<file path="config.mk">
export PLATFORM = ihp-sg13g2
export DESIGN_NAME = mod_fetch_unit
export DESIGN_NICKNAME = d
export VERILOG_FILES = /design/src/rtl/mod_fetch_unit_pkg.sv /design/src/rtl/mod_fetch_unit_next_pc.sv /design/src/rtl/mod_fetch_unit.sv
export SDC_FILE = /design/constraint.sdc
export NUM_CORES = 1
export LEC_CHECK = 0
export BUFFER_PORTS_ARGS = -buffer_cell sg13g2_buf_2
export CAP_MARGIN = 20
export CORE_MARGIN = 20
export CORE_UTILIZATION = 50
export CTS_CLUSTER_DIAMETER = 80
export DETAILED_ROUTE_END_ITERATION = 7
export PLACE_DENSITY = 0.79
export SYNTH_ARGS = -nofsm -noshare
export SYNTH_HDL_FRONTEND = slang
export SYNTH_SLANG_ARGS = --single-unit
</file>
<file path="constraint.sdc">
create_clock -name clk -period 2.8 [get_ports clk]
set_input_delay 0.14 -clock clk [delete_from_list [all_inputs] [get_ports clk]]
set_output_delay 0.14 -clock clk [all_outputs]
set_load 0.02 [all_outputs]
</file>
<file path="src/rtl/mod_fetch_unit_pkg.sv">
// Shared types for the fetch stage: FSM state encodings and the branch-offset helper.
package mod_fetch_unit_pkg;

  typedef enum logic [1:0] {
    fetch_idle  = 2'b00,
    fetch_fetch = 2'b01,
    fetch_exec  = 2'b10
  } fetch_state_t;

  // Word offset of a conditional branch: sign-extended immediate scaled to bytes.
  function automatic logic [31:0] branch_offset(input logic [15:0] imm);
    return {{14{imm[15]}}, imm, 2'b00};
  endfunction

endpackage

</file>
<file path="src/rtl/mod_fetch_unit_next_pc.sv">
// Combinational next-PC select: jump over taken branch over sequential fall-through.
module mod_next_pc
  import mod_fetch_unit_pkg::*;
(
  input  logic [31:0] pc_plus4,
  input  logic [25:0] instr_index,
  input  logic        jump,
  input  logic        branch,
  input  logic        zero,
  output logic [31:0] next_pc
);

  always_comb begin
    next_pc = pc_plus4;
    if (jump) begin
      next_pc = {pc_plus4[31:28], instr_index, 2'b00};
    end else if (branch && zero) begin
      next_pc = pc_plus4 + branch_offset(instr_index[15:0]);
    end
  end

endmodule

</file>
<file path="src/rtl/mod_fetch_unit.sv">
// Instruction fetch stage: owns the PC, the instruction register and the imem handshake.
module mod_fetch_unit
  import mod_fetch_unit_pkg::*;
#(
  parameter logic [31:0] RESET_PC = 32'h0000_0000,
  parameter int          CNT_W    = 32
) (
  input  logic             clk,
  input  logic             rst_n,
  output logic             imem_req,
  output logic [31:0]      imem_addr,
  input  logic             imem_ack,
  input  logic [31:0]      imem_rdata,
  input  logic             stall,
  input  logic             jump,
  input  logic             branch,
  input  logic             zero,
  output logic [31:0]      instr,
  output logic [5:0]       opcode,
  output logic [5:0]       funct,
  output logic [31:0]      pc,
  output logic [31:0]      pc_plus4,
  output logic             instr_valid,
  output logic [CNT_W-1:0] retired
);

  fetch_state_t state_q, state_d;
  logic [31:0]  next_pc;
  logic         fetch_done;
  logic         exec_done;

  assign fetch_done = (state_q == fetch_fetch) && imem_ack;
  assign exec_done  = (state_q == fetch_exec) && !stall;

  assign pc_plus4  = pc + 32'd4;
  assign imem_addr = pc;
  assign opcode    = instr[31:26];
  assign funct     = instr[5:0];

  mod_next_pc u_next_pc (
    .pc_plus4    (pc_plus4),
    .instr_index (instr[25:0]),
    .jump        (jump),
    .branch      (branch),
    .zero        (zero),
    .next_pc     (next_pc)
  );

  always_ff @(posedge clk or negedge rst_n) begin
    if (!rst_n) begin
      state_q <= fetch_idle;
    end else begin
      state_q <= state_d;
    end
  end

  always_comb begin
    state_d = state_q;
    unique case (state_q)
      fetch_idle:  state_d = fetch_fetch;
      fetch_fetch: if (imem_ack) state_d = fetch_exec;
      fetch_exec:  if (!stall) state_d = fetch_fetch;
      default:     state_d = fetch_idle;
    endcase
  end

  always_comb begin
    imem_req = (state_q == fetch_fetch);
  end

  // The IR only loads on an acknowledged fetch, so stray acks in EXEC leave it alone.
  always_ff @(posedge clk or negedge rst_n) begin
    if (!rst_n) begin
      pc          <= RESET_PC;
      instr       <= 32'd0;
      instr_valid <= 1'b0;
      retired     <= '0;
    end else begin
      if (fetch_done) begin
        instr       <= imem_rdata;
        instr_valid <= 1'b1;
      end
      if (exec_done) begin
        pc          <= next_pc;
        instr_valid <= 1'b0;
        retired     <= retired + CNT_W'(1);
      end
    end
  end

endmodule

</file>
==> metrics.yaml, run 1 <==
worstSetupStartpointType: "flip-flop"
fin_ws_ns: 0.157
power.density_nw_per_um2: 493
post_dp_cell_area_um2: 14700
path_class: "flip-flop to flip-flop"
yosys.area_share.simple: 0.252
max-slew-margin-rel: 0.824
dieArea_um2: 41200
cp_max_fo: 8
crit_slowest_cell: "nor4_2"
finalSetupViolations: 0
ios: 213
viasPerCell: 6.26
core_region_area_um2: 25800
fmax_mhz: 378
synth-main-ff-cell: "dfrbpq_1"
rrSetupSlack_ns: 0.16
clock_sinks: 97
violations: "max-fanout violations"
insertion_delay_ns: 0.30
dp_slack_ns: 0.114
netlist_area_um2: 13300
die_width_um: 203
worst_pin_slew_ns: 0.440
grt_pass1_wl_um: 48800
seq_area_frac_synth: 0.358
synth_compound_area_frac: 0.134
clk_pin_slew_ns: 0.03
synth_xor_area_frac: 0.0886
wl_per_cell_um: 28.1
startpoint: "imem_addr[4]"
cts_tree: "done"
diodes: 0
die_h_um: 203
p_leak_nw: 727
hold_start: "imem_rdata[23]"
required_ns: 2.97
total_power_mw: 7.70
worstPathCellList: "nand4_1 -> nor4_2 -> buf_1 -> o21ai_1 -> a21o_1 -> a221oi_1 -> nor2b_1 -> nand4_1 -> buf_1 -> a21oi_1 -> nand4_1 -> a21oi_2 -> xor2_1 -> or4_1 -> nand4_1"
slowest_delay_ns: 0.27
ys_ff_latch: 97
post-route-period-util: 0.944
avgSynthCellArea_um2: 14.2
hold_slack_ns: 0.0290
ctsRootBufferMaster: "buf_8"
ant_nets: 0
tns_ns: 0
synth_cell_types: 37
grt_pass1_vias: 7074
numCtsBuffers: 17
h-tree-depth: 4
firstDrtPassIters: 5
instances_no_fill: 1151
clockBufferDepth: 2
grt.overflow.total: 0
dp.cells: 1111
tapCellCount: 0
hold_buffers: 0
rsz0062_at_grt: "true"
grt_max_degree: 17
synth_comb_area_leader: "simple AND/OR/NAND/NOR gates"
antenna_found_initial: 0
finalCriticalPeriod_ns: 2.64
slew_viol_final: 0
hold_violations: 0
drive_above_1_share: 0.214
wirelength_um: 32300
critPathMostFrequentCell: "nand4_1"
numPortBuffers: 206
yosys_warnings: 1
synthCells: 935
grtUsageTotal: 0.101
finClkSkew_ns: 0.00620
drcViolationCount: 0
initial_core_util: 0.514
r2r-start: "imem_addr[4]"
muxShareOfSynthArea: 0.0602
min_path_type: "input pin to flip-flop"
cp.arrival_ns: 2.81
ir_drop_v: 0.0111
final_net_count: 1177
area_growth_pct: 17.7
gp_congestion: 0.590
fin_util: 0.604
status: "finished with violations"
drtIter0Drc: 432
cp_top_family: "simple AND/OR/NAND/NOR gates"
num_rows: 42
drv_fanout: 1
vias: 7203
final_area_um2: 15600
drv_cap: 0
crit_buf_inv: 2
end_kind: "flip-flop"
dp.final_hpwl_um: 25800
-- area by class of cell --
type | count | area, um2
timing repair buffer | 311 | 2640
tie | 6 | 43.5
clock inverter | 15 | 81.6
inverter | 40 | 221
multi-input combinational | 665 | 7130
fill | 1420 | 10200
sequential | 97 | 4750
clock buffer | 17 | 749
-- synth_stat cells, types with 15 or more instances --
| master | number | share of area |
|---|---|---|
| buf_1 | 102 | 0.056 |
| dfrbpq_1 | 97 | 0.36 |
| nand2_1 | 93 | 0.051 |
| o21ai_1 | 71 | 0.049 |
| nor2_1 | 57 | 0.031 |
| xnor2_1 | 55 | 0.060 |
| a21oi_1 | 46 | 0.031 |
| nand3_1 | 46 | 0.031 |
| mux2_1 | 44 | 0.060 |
| inv_1 | 38 | 0.016 |
| nor3_1 | 30 | 0.021 |
| nand4_1 | 26 | 0.021 |
| xor2_1 | 26 | 0.028 |
| and2_1 | 22 | 0.015 |
| a22oi_1 | 21 | 0.017 |
| a21o_1 | 20 | 0.019 |
| buf_2 | 15 | 0.010 |
-- layer usage --
layer	routed length, um	global-route usage	part of all wire	vias to the layer above
Metal4	1180	0.00298	0.037	4
Metal1	-	-	-	3654
Metal2	17200	0.257	0.53	3311
Metal3	13900	0.156	0.43	234
Metal5	18	0	0.00056	-
-- where the power goes --
part / total (mW) / switching (mW) / internal [mW]
Combinational: 3.57 / 2.15 / 1.42
Sequential: 2.80 / 0.346 / 2.45
Clock: 1.33 / 0.460 / 0.872
Total: 7.70 / 2.95 / 4.75
-- state kept, by name (all words and copies together) (netlist names) --
register	count
imem_addr	30
retired	32
state_q	2
instr	32
instr_valid	1
-- logic make-up after synthesis --
logic type / count (synthesis)
buf+inv: 172
compound gates: 174
mux: 44
other cells: 1
simple gates: 366
flops: 97
xor+xnor: 81
-- repair_timing --
item / CTS / global route
endpoints found under the hold margin: 0 / 0
setup buffers: 0 / 8
endpoints found under the setup margin: 0 / 15
gates resized for setup: 0 / 6
-- worst paths after layout --
path / to / cells after the start
setup reg to reg: imem_addr[25] / 15
hold / removal: instr[23] / 2
setup / recovery: imem_addr[25] / 15
hold reg to reg: retired[31] / 1
min in group asynchronous: imem_addr[19] / 1
max in group asynchronous: retired[18] / 4
-- layout by cell type (no fill, tap or decap), types with 26 or more instances in the layout --
| cell | n |
|---|---|
| xor2_1 | 26 |
| nor2_1 | 57 |
| inv_1 | 53 |
| nand3_1 | 46 |
| buf_1 | 101 |
| a21oi_1 | 46 |
| buf_2 | 210 |
| nor3_1 | 29 |
| xnor2_1 | 55 |
| nand4_1 | 26 |
| dfrbpq_1 | 97 |
| o21ai_1 | 71 |
| nand2_1 | 92 |
| mux2_1 | 44 |
(Power assumes the default switching activity.)
==> run 2, diff against run 1 <==
--- a/config.mk
+++ b/config.mk
@@ -9,6 +9,7 @@
 export CAP_MARGIN = 20
 export CORE_MARGIN = 20
 export CORE_UTILIZATION = 50
+export CTS_BUF_LIST = sg13g2_buf_8
 export CTS_CLUSTER_DIAMETER = 80
 export DETAILED_ROUTE_END_ITERATION = 7
 export PLACE_DENSITY = 0.79
==> run 2 against run 1 <==
  * The flow still finishes with violations (max-fanout violations)
  * Highest routed layer unchanged
  * Die area is the same
  * Largest cell class unchanged
  * Global-route usage shrank 0.11 points
  * Hold slack gained 0.066 ns
  * Sequential cell count is the same
  * Critical path type unchanged
  * Design area shrank 2.3%
==> metrics.yaml, run 2 (same netlist as run 1, synthesis figures left out) <==
end_kind: "flip-flop"
r2r_end: "imem_addr[25]"
hold_buffers: 0  # unchanged
drtIter0Drc: 422  # -2.3%
ios: 213  # unchanged
violations: "max-fanout violations"
post-route-period-util: 0.934  # -0.00990
cp_max_fo: 8  # unchanged
mostFrequentLayoutCell: "buf_2"
rrSetupSlack_ns: 0.18  # +0.03 ns
p_leak_nw: 734  # +1.1%
metal2Wirelength_um: 16900  # -1.7%
crit_buf_inv: 1  # -1
path_class: "flip-flop to flip-flop"
tapCellCount: 0  # unchanged
clockBufferDepth: 2  # unchanged
hold_violations: 0  # unchanged
die_h_um: 203  # unchanged
worst_pin_slew_ns: 0.450  # +0.00975 ns
worstSetupStartpointType: "flip-flop"
diodes: 0  # unchanged
clock_sinks: 97  # unchanged
final_area_um2: 15300  # -2.3%
grt_pass1_vias: 7060  # -0.20%
slowest_delay_ns: 0.27  # about the same
dr_wl_metal3_um: 13800  # -0.80%
startpoint: "imem_addr[4]"
ir_drop_v: 0.00645  # -42%
finalCriticalPeriod_ns: 2.62  # -0.0277 ns
cp_top_family: "simple AND/OR/NAND/NOR gates"
fmax_mhz: 382  # +1.1%
grt.overflow.total: 0  # unchanged
core_region_area_um2: 25800  # unchanged
num_rows: 42  # unchanged
status: "finished with violations"
viasPerCell: 6.23  # -0.41%
h-tree-depth: 4  # unchanged
grt_pass1_wl_um: 48500  # -0.75%
cts_tree: "done"
cp.arrival_ns: 2.72  # -0.09 ns
grt_max_degree: 17  # unchanged
dp_slack_ns: 0.114  # unchanged
reg2reg_depth: 14  # -1
insertion_delay_ns: 0.24  # -0.06 ns
dp.final_hpwl_um: 25800  # unchanged
gp_congestion: 0.590  # unchanged
area_growth_pct: 14.9
finClkSkew_ns: 0.00609  # -0.000112 ns
r2r-start: "imem_addr[4]"
numCtsBuffers: 17  # unchanged
fin_util: 0.590  # -0.0139
drv_fanout: 1  # unchanged
fin_ws_ns: 0.185  # +0.0277 ns
drv_cap: 0  # unchanged
total_power_mw: 7.20  # -6.5%
numPortBuffers: 206  # unchanged
drive_above_1_share: 0.213  # -0.000684
mostFrequentLayoutCells: "buf_2 (211), buf_1 (99), dfrbpq_1 (97)"
slew_viol_final: 0  # unchanged
max-slew-margin-rel: 0.820  # -0.00389
critPathMostFrequentCell: "nand4_1"
min_path_type: "input pin to flip-flop"
antenna_found_initial: 0  # unchanged
ant_nets: 0  # unchanged
wirelength_um: 32000  # -0.95%
firstDrtPassIters: 5  # unchanged
dieArea_um2: 41200  # unchanged
hold_start: "imem_rdata[20]"
min_path_cells: 2  # unchanged
post_dp_cell_area_um2: 14700  # unchanged
drcViolationCount: 0  # unchanged
required_ns: 2.91  # -0.06 ns
rsz0062_at_grt: "true"
grtUsageTotal: 0.0998  # -0.00110
wl_per_cell_um: 27.8  # -0.86%
crit_slowest_cell: "dfrbpq_1"
metal4_length_um: 1250  # +5.2%
instances_no_fill: 1150  # -0.087%
power.density_nw_per_um2: 472  # -4.3%
worstPathCellList: "nand4_1 -> nor4_2 -> buf_2 -> nand3_1 -> nor4_2 -> and2_1 -> nand2_2 -> a22oi_1 -> nand4_1 -> or2_1 -> a21oi_2 -> xor2_1 -> or4_1 -> nand4_1"
ctsRootBufferMaster: "buf_8"
finalSetupViolations: 0  # unchanged
whs_endpoint: "instr[20]"
die_width_um: 203  # unchanged
final_net_count: 1176  # -0.085%
clk_pin_slew_ns: 0.03  # about the same
vias: 7167  # -0.50%
dp.cells: 1111  # unchanged
initial_core_util: 0.514  # unchanged
run 2: cell type report:
type / count / area, um2
Sequential cell: 97 / 4750
Timing Repair Buffer: 310 / 2630
Clock buffer: 17 / 401
Clock inverter: 15 / 81.6
Inverter: 40 / 221
Multi-Input combinational cell: 665 / 7120
Tie cell: 6 / 43.5
Fill cell: 1466 / 10600
run 2: timing repair:
item,CTS,global route
gates resized for setup,0,4
endpoints found under the setup margin,0,13
setup buffers,0,7
run 2: how the worst max path moves through the flow:
stage	endpoint	slack, ns	depth (start not counted)
floorplan	imem_addr[31]	0.19	18
global placement	imem_addr[31]	0.19	13
detailed placement	imem_addr[22]	0.11	16
CTS	imem_addr[22]	0.1	16
global route	imem_addr[26]	-0.03	16
finish	imem_addr[25]	0.18	14
run 2: through the flow:
step           TNS, ns  hold slack [ns]
2_1_floorplan        0            0.237
3_3_place_gp         0            0.270
3_5_place_dp         0            0.277
4_1_cts              0           0.0731
5_1_grt        -0.0631           0.0615
6_report             0           0.0950
run 2: worst register-to-register path, delay by kind of cell (launching register included):
kind	cells	stage delay (ns)
flops	1	0.27
buf+inv	1	0.14
simple gates	10	1.73
compound gates	2	0.21
xor+xnor	1	0.14
run 2: report_power, final:
part / switching, mW / total (mW) / internal, mW
sequential: 0.347 / 2.80 / 2.45
clock: 0.388 / 0.848 / 0.459
combinational: 2.14 / 3.56 / 1.42
run 2: routing by layer:
metal   part of all wire  GRT usage  up-vias
Metal4             0.039    0.00234        8
Metal1                 -          -     3648
Metal2              0.53      0.251     3308
Metal3              0.43      0.156      203
Metal5            0.0018          0        -
==> run 3, diff against run 2 <==
--- a/config.mk
+++ b/config.mk
@@ -7,6 +7,7 @@
 export LEC_CHECK = 0
 export BUFFER_PORTS_ARGS = -buffer_cell sg13g2_buf_2
 export CAP_MARGIN = 20
+export CORE_ASPECT_RATIO = 1.2
 export CORE_MARGIN = 20
 export CORE_UTILIZATION = 50
 export CTS_BUF_LIST = sg13g2_buf_8
==> run 3 against run 2 <==
  * The flow still finishes with violations (max-fanout violations)
  * Wire length increased by 1.4%
  * Setup slack got worse by 0.031 ns
  * Sequential power about the same
  * Die area up 0.13%
  * Hold slack better by 0.0043 ns
  * Global-route usage is 0.38 points higher
  * Cell count up 0.43%
  * Sequential cell count did not move
  * Largest cell class unchanged
==> metrics.yaml, run 3 (same netlist as run 1, synthesis figures left out) <==
min_path_type: "input pin to flip-flop"
ios: 213  # unchanged
fmax_mhz: 378  # -1.2%
firstDrtPassIters: 5  # unchanged
drtIter0Drc: 509  # +21%
hold_buffers: 0  # unchanged
worstSetupStartpointType: "flip-flop"
vias: 7277  # +1.5%
ant_nets: 0  # unchanged
cp.arrival_ns: 2.75  # +0.03 ns
post-route-period-util: 0.945  # +0.0109
end_kind: "flip-flop"
clk_pin_slew_ns: 0.03  # about the same
seqPwrFrac: 0.385  # -0.004
wirelength_um: 32400  # +1.4%
numPortBuffers: 206  # unchanged
mostFrequentLayoutCell: "buf_2"
finalCriticalPeriod_ns: 2.65  # +0.0306 ns
dieArea_um2: 41200  # +0.13%
hold_violations: 0  # unchanged
dp.final_hpwl_um: 26200  # +1.8%
grt_pass1_wl_um: 49900  # +2.9%
cp_max_fo: 8  # unchanged
clockBufferDepth: 2  # unchanged
hold_slack_ns: 0.0993  # +0.00430 ns
min_path_cells: 2  # unchanged
initial_core_util: 0.514  # +0.000867
crit_slowest_cell: "nor4_2"
p_int_mw: 4.35  # +0.47%
die_h_um: 218  # +7.7%
pwr-share-comb: 0.500  # +0.006
whs_endpoint: "instr[13]"
grt_pass1_vias: 7026  # -0.48%
antenna_found_initial: 0  # unchanged
tapCellCount: 0  # unchanged
grt_max_degree: 17  # unchanged
path_class: "flip-flop to flip-flop"
insertion_delay_ns: 0.23  # about the same
numCtsBuffers: 17  # unchanged
rrSetupSlack_ns: 0.15  # -0.03 ns
dp.cells: 1114  # +0.27%
slew_viol_final: 0  # unchanged
finalSetupViolations: 0  # unchanged
switching_share: 0.399  # about the same
required_ns: 2.90  # about the same
hold_start: "imem_rdata[13]"
violations: "max-fanout violations"
area_growth_pct: 15.4
ctsRootBufferMaster: "buf_8"
fin_util: 0.594  # +0.00318
ir_drop_v: 0.00651  # +0.99%
status: "finished with violations"
r2r_end: "imem_addr[25]"
drv_fanout: 1  # unchanged
diodes: 0  # unchanged
clkPwrFrac: 0.115  # -0.003
grtUsageTotal: 0.104  # +0.00381
core_region_area_um2: 25800  # -0.17%
worst_pin_slew_ns: 0.339  # -0.111 ns
viasPerCell: 6.30  # +1.1%
critPathMostFrequentCell: "nand4_1"
drcViolationCount: 0  # unchanged
mostFrequentLayoutCells: "buf_2 (210), buf_1 (103), dfrbpq_1 (97)"
switching_power_mw: 2.89  # +0.53%
clock_sinks: 97  # unchanged
finClkSkew_ns: 0.00444  # -0.00165 ns
drv_cap: 0  # unchanged
drive_above_1_share: 0.216  # +0.00254
num_rows: 46  # +9.5%
worstPathCellList: "nand4_1 -> nor4_2 -> nand3_1 -> nor4_2 -> and2_1 -> nand2_2 -> a22oi_1 -> nand4_1 -> or2_1 -> a21oi_2 -> xor2_1 -> or4_1 -> nand4_1"
instances_no_fill: 1155  # +0.43%
slowest_delay_ns: 0.34  # +0.07 ns
max-slew-margin-rel: 0.865  # +0.0443
cts_tree: "done"
wl_per_cell_um: 28.1  # +0.97%
h-tree-depth: 4  # unchanged
power.density_nw_per_um2: 473  # +0.12%
r2r-start: "imem_addr[9]"
p_leak_nw: 743  # +1.1%
reg2reg_depth: 13  # -1
gp_congestion: 0.578  # -2.2%
grt.overflow.total: 0  # unchanged
final_net_count: 1181  # +0.43%
total_power_mw: 7.24  # +0.49%
die_width_um: 189  # -7.0%
[run 3: cell count changes in the layout (fill, tap and decap cells not counted)]
cell	delta
and2_1	-2
and2_2	+2
buf_1	+4
buf_2	-1
buf_4	+2
nand2_1	-1
nand2_2	+1
[run 3: layout make-up]
| class | count | area (um2) |
|---|---|---|
| inverters | 40 | 221 |
| clock buffers | 17 | 401 |
| tie cells | 6 | 43.5 |
| clock inverters | 15 | 81.6 |
| flip-flops and latches | 97 | 4750 |
| repair buffers | 315 | 2680 |
| fillers | 1390 | 10500 |
| multi-input cells | 665 | 7130 |
[run 3: critical path, delay by kind of cell (launching register included)]
kind / cells / cell delay [ns]
AO/OA/AOI/OAI: 2 / 0.20
XOR/XNOR: 1 / 0.17
flip-flops: 1 / 0.24
AND/OR/NAND/NOR: 10 / 1.91
[run 3: worst max path at each step]
| stage | startpoint | to | slack, ns | cells past startpoint |
|---|---|---|---|---|
| after detailed placement | imem_addr[2] | imem_addr[22] | 0.08 | 16 |
| after global placement | imem_addr[2] | imem_addr[20] | 0.16 | 16 |
| after CTS | imem_addr[2] | imem_addr[22] | 0.06 | 16 |
| after floorplan | imem_addr[3] | imem_addr[31] | 0.19 | 18 |
| after global routing | imem_addr[2] | imem_addr[25] | -0.01 | 17 |
| final | imem_addr[9] | imem_addr[25] | 0.15 | 13 |
[run 3: repair_timing]
action                                 in CTS  in global routing
resized for setup                           0                  6
setup buffers                               0                 10
setup endpoints to repair                   0                 18
endpoints found under the hold margin       0                  0
[run 3: power groups by stage]
stage | sequential [mW] | combinational (mW) | clock [mW]
2_1_floorplan | 2.87 | 2.40 | 0
3_3_place_gp | 2.79 | 3.50 | 0
3_5_place_dp | 2.80 | 3.54 | 0
4_1_cts | 2.79 | 3.56 | 0.853
5_1_grt | 2.84 | 3.94 | 0.909
6_report | 2.79 | 3.62 | 0.833
[run 3: stage by stage]
| step | instance area (um2) | setup TNS, ns | setup WS [ns] |
|---|---|---|---|
| final | 15300 | 0 | 0.154 |
| after global routing | 15300 | -0.0130 | -0.0130 |
| after CTS | 15200 | 0 | 0.0579 |
| after detailed placement | 14700 | 0 | 0.0755 |
| after global placement | 14700 | 0 | 0.159 |
| after floorplan | 13300 | 0 | 0.193 |
[run 3: routing by layer]
layer   track usage  wire (um)  up-vias
Metal1            -          -     3659
Metal2        0.269      17100     3359
Metal3        0.155      13800      257
Metal4      0.00357       1440        2
Metal5            0         17        -
